## src/rtl/branch_sequencer.sv

```systemverilog
// branch_sequencer: Bicc/CALL/JMPL next-PC selection with condition-code
// hazard stall, SPARC delay-slot annulment and a saturating taken-branch count.
module branch_sequencer #(
   parameter int CNT_W = 8
) (
   input  logic             Clk,
   input  logic             Clr,
   input  logic             ID_B_Instr,
   input  logic             ID_Call,
   input  logic             ID_Jmpl,
   input  logic             I29_a,
   input  logic [3:0]       I28_25,
   input  logic [3:0]       PSR_Out,
   input  logic             EX_LE,
   input  logic             Stall_In,
   output logic [1:0]       PC_Sel,
   output logic             Annul,
   output logic             CC_Stall,
   output logic [CNT_W-1:0] Taken_Cnt
);
   typedef enum logic [1:0] {RUN, CC_WAIT, DELAY} state_t;
   state_t state, nxt;
   logic base, taken, always_c, inc;
   // Low three bits pick the flag expression; cond[3] inverts it.
   always_comb begin
      base = 1'b0;
      case (I28_25[2:0])
         3'd1: base = PSR_Out[3];
         3'd2: base = PSR_Out[3] | (PSR_Out[2] ^ PSR_Out[0]);
         3'd3: base = PSR_Out[2] ^ PSR_Out[0];
         3'd4: base = PSR_Out[1] | PSR_Out[3];
         3'd5: base = PSR_Out[1];
         3'd6: base = PSR_Out[2];
         3'd7: base = PSR_Out[0];
         default: base = 1'b0;
      endcase
      taken = base ^ I28_25[3];
      always_c = I28_25[2:0] == 3'd0;
   end
   always_comb begin
      PC_Sel = 2'b00;
      Annul = 1'b0;
      CC_Stall = 1'b0;
      inc = 1'b0;
      nxt = state;
      if (!Clr && !Stall_In) begin
         case (state)
            DELAY: nxt = RUN;
            CC_WAIT: begin
               PC_Sel = taken ? 2'b01 : 2'b00;
               Annul = I29_a & (!taken | I28_25 == 4'b1000);
               inc = taken;
               nxt = DELAY;
            end
            default: begin
               if (ID_Jmpl) begin
                  PC_Sel = 2'b11;
                  nxt = DELAY;
               end else if (ID_Call) begin
                  PC_Sel = 2'b10;
                  nxt = DELAY;
               end else if (ID_B_Instr) begin
                  if (EX_LE && !always_c) begin
                     CC_Stall = 1'b1;
                     nxt = CC_WAIT;
                  end else begin
                     PC_Sel = taken ? 2'b01 : 2'b00;
                     Annul = I29_a & (!taken | I28_25 == 4'b1000);
                     inc = taken;
                     nxt = DELAY;
                  end
               end
            end
         endcase
      end
   end
   always_ff @(posedge Clk) begin
      if (Clr) begin
         state <= RUN;
         Taken_Cnt <= '0;
      end else begin
         state <= nxt;
         if (inc && Taken_Cnt != {CNT_W{1'b1}}) Taken_Cnt <= Taken_Cnt + 1'b1;
      end
   end
endmodule

```

## config.mk

```make
export PLATFORM = ihp-sg13g2
export DESIGN_NAME = branch_sequencer
export DESIGN_NICKNAME = d
export VERILOG_FILES = /design/src/rtl/branch_sequencer.sv
export SDC_FILE = /design/constraint.sdc
export NUM_CORES = 1
export LEC_CHECK = 0
export ABC_AREA = 1
export BUFFER_PORTS_ARGS = -buffer_cell sg13g2_buf_2
export CAP_MARGIN = 15
export CORE_AREA = 25 25 88 91
export DETAILED_ROUTE_END_ITERATION = 8
export DIE_AREA = 0 0 113 116
export PLACE_DENSITY = 0.62
export SYNTH_ARGS = -nofsm -noshare
export SYNTH_HDL_FRONTEND = slang
export SYNTH_SLANG_ARGS = --single-unit
```

## constraint.sdc

```tcl
create_clock -name Clk -period 1.5 [get_ports Clk]
set_input_delay 0.15 -clock Clk [delete_from_list [all_inputs] [get_ports Clk]]
set_output_delay 0.15 -clock Clk [all_outputs]
set_load 0.005 [all_outputs]
```

==> reports/qor.txt, run 1 <==
Status: finished, final reports clean
Syn Inst Count: 121
Initial antenna violation count: 0
Critical Path Fanout Max: 8
Die Y: 116 µm
Dpl ws: 0.2249 ns
Share of layout cells above drive strength 1: 0.3106
Worst EP required: 1.56 ns
WL per Instance: 18.74 µm
Post-route setup slack: 0.2204 ns
Ports: 28
Flip-flop and latch count after synthesis: 10
Htree depth: 1
Vias in the first global route: 823
CTS Buf Count: 3
Max-fanout violation count: 0
Post-synth cell types: 25
Vias: 806
Post-layout power: 0.0005367 W
CTS Sinks: 10
Fin crit period: 1.280 ns
Worst Hold Class: in2reg
Setup TNS Final: 0 ns
Dominant cell type by area after synthesis: dfrbpq_1
Max-slew violations: 0
Rel. slew slack: 0.9226
Skew final: 0.003954 ns
Layout area overhead: 23.22%
Routability Congestion: 0.4878
Final net count: 179
Critical Path AT: 1.34 ns
YS warnings: 1
Worst vdd ir: 1643 µV
Well Taps: 0
Share of the clock period used by the worst path after layout: 0.8531
Synth top area cells: dfrbpq_1 (34%), nand2_1 (10%), nor2_1 (7.0%)
Prevailing post-synth register cell: dfrbpq_1
First-pass GRT wire length: 4.996 mm
CTS Buffer Depth: 2
Row Count: 17
Grt ovf: 0
Die area: 0.01311 mm²
Achievable frequency: 0.7815 GHz
# hold bufs at CTS: 0
Clock Pin Slew Worst Setup and Hold Paths: 0.07 ns
WS Path Type: reg2reg
DRT Pass-1 Iters: 4
Hpwl dp: 2.621 mm
Postcts setup bufs: 0
CTS tree: done
Largest net degree at the start of global routing: 9
GRT Total Usage: 0.03499
IO buf count: 27
Share of the synthesized area in the top cell type: 0.3371
Via density: 5.006
Clock Latency Late Sink: 0.17 ns
Crit path launch type: flip-flop
Slew @ Worst Pin: 0.1941 ns
RSZ-0062 raised after global routing: false
Antenna Violating Nets Remaining: 0
Metal3 WL: 1.170 mm
Diode count: 0
# Max-Cap Violations: 0
Sequential-to-total area share from yosys stat: 0.3371
Top-count cell post-synth: nand2_1
CTS Root Cell: buf_2
Avg Cell Area, Syn: 12.01 µm²
Synthesized area: 0.001453 mm²
Setup violations, final: 0
Post-CTS Resized: 0
Starting density of the core: 0.3624
Metal2 WL: 1.785 mm
Iteration-0 DRC Markers: 20
Final Hold Fails: 0
Power Dens Cells: 299.7 mW/mm²
Final WL: 3.017 mm
Static Leak: 142.5 nW
DRC viols: 0
Crit path capture type: flip-flop
Metal4 wire len: 60 µm
Core footprint: 0.004010 mm²
Post-synth top cells: nand2_1 (21), inv_1 (15), nor2_1 (14)
Die Wd: 113 µm
[placed cells by master, fill, tap and decap left out, drive strengths merged, types with 2 or more instances in the layout]
cell type,n
buf,32
nand2b,6
or2,2
a21oi,6
nor3,3
nand2,27
nor2,18
inv,19
nor2b,5
nand4,3
dfrbpq,10
o21ai,6
nand3,10
tiehi,10
[power by group]
part	switching (W)	internal, W
Combinational	0.0000407	0.0000307
Sequential	0.00000188	0.000362
Clock	0.0000609	0.0000400
Total	0.000104	0.000433
[registers in the layout, indices dropped and copies added, names as in the netlist]
| signal | flops |
|---|---|
| state | 2 |
| Taken_Cnt | 8 |
[final cells by class]
type	instances	area, µm²
fill	273	2219
multi-input combinational	90	820.1
sequential	10	489.9
timing repair buffer	29	259.5
inverter	19	121.6
tie	10	72.58
clock buffer	3	27.22
[layer usage]
layer,GRT usage,share of wire,vias up
Metal5,0,0,-
Metal4,0,0.020,0
Metal3,0.05263,0.39,17
Metal2,0.09107,0.59,330
Metal1,-,-,459
[worst paths after layout]
kind | startpoint | to | slack [ns] | cells past startpoint
worst max-delay path | Taken_Cnt[0]$_SDFFE_PP0P_ | Taken_Cnt[4]$_SDFFE_PP0P_ | 0.22 | 12
worst max register to register | Taken_Cnt[0]$_SDFFE_PP0P_ | Taken_Cnt[4]$_SDFFE_PP0P_ | 0.22 | 12
worst min register to register | state[0]$_SDFFE_PP0P_ | state[0]$_SDFFE_PP0P_ | 0.34 | 2
worst min-delay path | Clr | Taken_Cnt[7]$_SDFFE_PP0P_ | 0.13 | 2
[worst max-delay path, stage by stage (launching register included)]
cell      delay [ns]
dfrbpq_1        0.23
nand2_2         0.08
nor2_2          0.09
nand2_2         0.08
nor2_2          0.07
nand2_2         0.07
nor2_2          0.09
nand2_2         0.08
nand3_1         0.06
buf_1           0.17
nand2_1         0.08
nand2_1         0.04
nor2_1          0.03
[stage by stage]
step                hold slack [ns]    util  instances  area, µm²
detailed placement           0.3144  0.4398        158       1764
finish                       0.1333  0.4466        161       1791
CTS                          0.1305  0.4466        161       1791
global placement             0.3105  0.4398        158       1764
floorplan                    0.2027       -        130       1519
global route                 0.1286  0.4466        161       1791
[logic make-up after synthesis]
group | share of synthesized area
AND/OR/NAND/NOR | 0.4682
AO/OA/AOI/OAI | 0.08612
flip-flops | 0.3371
other | 0.004994
buffers and inverters | 0.09364
XOR/XNOR | 0.009988
(Power assumes the default switching activity.)
==> run 2: changes to the inputs <==
GPL_TIMING_DRIVEN = 0   (was unset)
==> reports/qor.txt, run 2 (synthesized netlist as in run 1, its figures left out) <==
Status: finished, final reports clean
Htree depth: 1
Power Dens Cells: 297.0 mW/mm²
Crit path capture type: output pin
Share of layout cells above drive strength 1: 0.3168
DRC viols: 0
Routability Congestion: 0.4867
Vias in the first global route: 788
First-pass GRT wire length: 4.852 mm
Max-fanout violation count: 0
Postcts setup bufs: 0
DRT Pass-1 Iters: 4
Hpwl dp: 2.535 mm
Post-layout power: 0.0005341 W
Fin util: 0.4484
Initial antenna violation count: 0
WL per Instance: 18.60 µm
Ports: 28
# fillers: 270
Die Wd: 113 µm
Hold slack: 0.1322 ns
Achievable frequency: 0.7916 GHz
Max-slew violations: 0
# Max-Cap Violations: 0
Slew @ Worst Pin: 0.1854 ns
CTS Sinks: 10
Fin crit period: 1.263 ns
Critical Path Fanout Max: 8
IO buf count: 27
WS Path Type: reg2out
Diode count: 0
CTS Buf Count: 3
Cell Chain, Critical Path: nor2b_2, nor2_2, nand3_1, a21oi_2, nand3_1, o21ai_1, buf_2
# hold bufs at CTS: 0
Iteration-0 DRC Markers: 31
Top reg by flops: Taken_Cnt
Worst EP required: 1.35 ns
Dpl ws: 0.1427 ns
CTS Root Cell: buf_2
Largest net degree at the start of global routing: 9
Well Taps: 0
Final net count: 179
Starting density of the core: 0.3624
Grt ovf: 0
Core footprint: 0.004010 mm²
Worst vdd ir: 2209 µV
Setup violations, final: 0
Clock Latency Late Sink: 0.17 ns
Clock Pin Slew Worst Setup and Hold Paths: 0.06 ns
Vias: 795
Die Y: 116 µm
Critical Path AT: 1.11 ns
Worst path max stage delay: 0.20 ns
Most frequent CP cell: nand3_1
Via density: 4.938
CTS Buffer Depth: 2
Final WL: 2.995 mm
Row Count: 17
Setup TNS Final: 0 ns
Worst Hold Class: in2reg
Most frequent cells in the layout: buf_2 (30), nand2_1 (21), inv_1 (15)
Skew final: 0.006408 ns
Antenna Violating Nets Remaining: 0
Largest register FFs: 8
Top flop regs: Taken_Cnt x8, state x2
Rel. slew slack: 0.9261
Post-route setup slack: 0.2368 ns
Die area: 0.01311 mm²
Crit path launch type: flip-flop
Final Hold Fails: 0
CTS tree: done
CP max stage cell: dfrbpq_1
Layout area overhead: 23.72%
Commonest non-fill, non-tap cell in the layout: buf_2
Post-CTS Resized: 0
GRT Total Usage: 0.03358
Static Leak: 142.3 nW
Share of the clock period used by the worst path after layout: 0.8422
RSZ-0062 raised after global routing: false
-- run 2: cell type report --
type,count,area (µm²),area share
multi-input cells,90,820.1,0.4561
flip-flops and latches,10,489.9,0.2725
repair buffers,28,252.2,0.1403
inverters,19,121.6,0.06761
tie cells,10,72.58,0.04036
clock buffers,3,27.22,0.01514
plain buffers,1,14.52,0.008073
-- run 2: worst paths after layout --
path | start | slack [ns] | cells past startpoint | end
setup reg to reg | state[1]$_SDFFE_PP0P_ | 0.28 | 9 | Taken_Cnt[5]$_SDFFE_PP0P_
hold reg to reg | state[1]$_SDFFE_PP0P_ | 0.33 | 2 | state[1]$_SDFFE_PP0P_
setup / recovery | state[1]$_SDFFE_PP0P_ | 0.24 | 7 | PC_Sel[0]
hold / removal | Clr | 0.13 | 2 | Taken_Cnt[7]$_SDFFE_PP0P_
-- run 2: report_power, final --
| part | internal (W) | switching, W |
|---|---|---|
| clock network | 0.0000399 | 0.0000588 |
| registers | 0.000363 | 0.00000194 |
| logic | 0.0000307 | 0.0000399 |
| total | 0.000433 | 0.000101 |
-- run 2: critical path, delay by kind of cell, from the launching register on --
family	cells	cell delay, ns
compound gates	2	0.25
buf+inv	1	0.10
flops	1	0.20
simple gates	4	0.41
-- run 2: metal layers --
metal	routed length, µm	global-route usage	vias to the layer above	part of all wire
Metal5	25	0	-	0.0083
Metal4	16	0	2	0.0053
Metal3	1118	0.05011	9	0.37
Metal2	1833	0.08790	326	0.61
Metal1	-	-	458	-
-- run 2: through the flow --
step	cells	instance area, µm²
4_1_cts	160	1791
6_report	161	1798
3_3_place_gp	157	1764
2_1_floorplan	130	1519
3_5_place_dp	157	1764
5_1_grt	161	1798
==> run 3: changes to the inputs <==
clock period = 1.25 ns   (was 1.5 ns; I/O delays follow)
==> reports/qor.txt, run 3 (synthesized netlist as in run 1, its figures left out) <==
Status: finished, final reports clean
Final net count: 190
Row Count: 17
Critical Path Fanout Max: 8
CTS Sinks: 10
Max-slew violations: 0
Fin util: 0.4751
First-pass GRT wire length: 4.838 mm
Iteration-0 DRC Markers: 23
Worst Hold Class: in2reg
Static Leak: 138.3 nW
Power Dens Cells: 339.7 mW/mm²
Ports: 28
Largest net degree at the start of global routing: 9
Htree depth: 1
CTS Buf Count: 3
Hold_sp: Clr
WL per Instance: 17.92 µm
Most frequent cells in the layout: buf_2 (32), nand2_1 (19), inv_1 (15)
Setup violations, final: 0
# hold bufs at CTS: 0
Worst EP required: 1.29 ns
WS Path Type: reg2reg
Largest register FFs: 8
CTS tree: done
Initial antenna violation count: 0
IO buf count: 27
Layout area overhead: 31.09%
DRC viols: 0
Worst setup path startpoint: Taken_Cnt[1]$_SDFFE_PP0P_
CTS Buffer Depth: 2
Grt ovf: 0
Vias: 825
Final Hold Fails: 0
Reg2reg start: Taken_Cnt[1]$_SDFFE_PP0P_
Die Wd: 113 µm
Top flop regs: Taken_Cnt x8, state x2
Rel. slew slack: 0.9177
Share of the clock period used by the worst path after layout: 0.9495
Crit path capture type: flip-flop
Skew final: 0.002845 ns
Core footprint: 0.004010 mm²
DRT Pass-1 Iters: 4
Crit path launch type: flip-flop
RSZ-0062 raised after global routing: true
Critical Path AT: 1.23 ns
Achievable frequency: 0.8425 GHz
Clock Pin Slew Worst Setup and Hold Paths: 0.06 ns
Vias in the first global route: 799
Routability Congestion: 0.4867
Top reg by flops: Taken_Cnt
Well Taps: 0
GRT Total Usage: 0.03350
Clock Latency Late Sink: 0.17 ns
Max-fanout violation count: 0
Commonest non-fill, non-tap cell in the layout: buf_2
Dpl ws: -0.08226 ns
Post-route setup slack: 0.06307 ns
Slew @ Worst Pin: 0.2064 ns
Via density: 4.797
Die Y: 116 µm
Antenna Violating Nets Remaining: 0
CTS Root Cell: buf_2
Diode count: 0
Starting density of the core: 0.3624
Hpwl dp: 2.535 mm
Final WL: 3.083 mm
Share of layout cells above drive strength 1: 0.3488
Fin crit period: 1.187 ns
# Max-Cap Violations: 0
Post-layout power: 0.0006472 W
Worst vdd ir: 2532 µV
Die area: 0.01311 mm²
## run 3: cell count changes in the layout (fill, tap and decap cells not counted), sizes merged
cell,before,now
buf,32,43
## run 3: routing by layer
layer,GRT usage,up-vias,routed length [µm]
Metal5,0,-,0
Metal4,0,0,13
Metal3,0.05039,4,1149
Metal2,0.08720,339,1920
Metal1,-,482,-
## run 3: stage by stage
stage / cell area (µm²) / instances / setup TNS [ns] / hold slack (ns)
CTS: 1814 / 163 / 0 / 0.1078
global route: 1905 / 172 / -0.1102 / 0.1042
floorplan: 1519 / 130 / 0 / 0.1777
global placement: 1764 / 157 / -0.05630 / 0.2869
detailed placement: 1764 / 157 / -0.1486 / 0.2908
finish: 1905 / 172 / 0 / 0.1092
## run 3: worst max-delay path, stage by stage (launching register included)
cell,delay (ns)
dfrbpq_2,0.21
nand2_2,0.07
nor2_2,0.09
nand2_2,0.08
nor2_2,0.08
nand2_2,0.07
nor2_2,0.09
nand2_2,0.08
nand3_1,0.06
buf_4,0.12
a21oi_1,0.04
nor2_1,0.07
## run 3: report_power, final
| group | switching (W) | internal (W) |
|---|---|---|
| Sequential | 0.00000210 | 0.000436 |
| Combinational | 0.0000499 | 0.0000386 |
| Clock | 0.0000720 | 0.0000479 |
| Total | 0.000124 | 0.000523 |
## run 3: worst paths after layout
check	endpoint	slack, ns	cells after the start
worst max-delay path	Taken_Cnt[3]$_SDFFE_PP0P_	0.06	11
worst min-delay path	Taken_Cnt[7]$_SDFFE_PP0P_	0.11	2
worst max register to register	Taken_Cnt[3]$_SDFFE_PP0P_	0.06	11
worst min register to register	state[1]$_SDFFE_PP0P_	0.33	2
## run 3: area by class of cell
class / instances / area, µm²
Buffer: 1 / 14.52
Multi-Input combinational cell: 90 / 838.3
Inverter: 19 / 121.6
Tie cell: 10 / 72.58
Clock buffer: 3 / 27.22
Timing Repair Buffer: 39 / 335.7
Fill cell: 261 / 2105
Sequential cell: 10 / 495.3
## run 3: timing repair
action	in CTS	in global routing
resized for setup	0	8
setup endpoints to repair	2	9
pin swaps	2	7
cloned	0	0
setup buffers	3	9
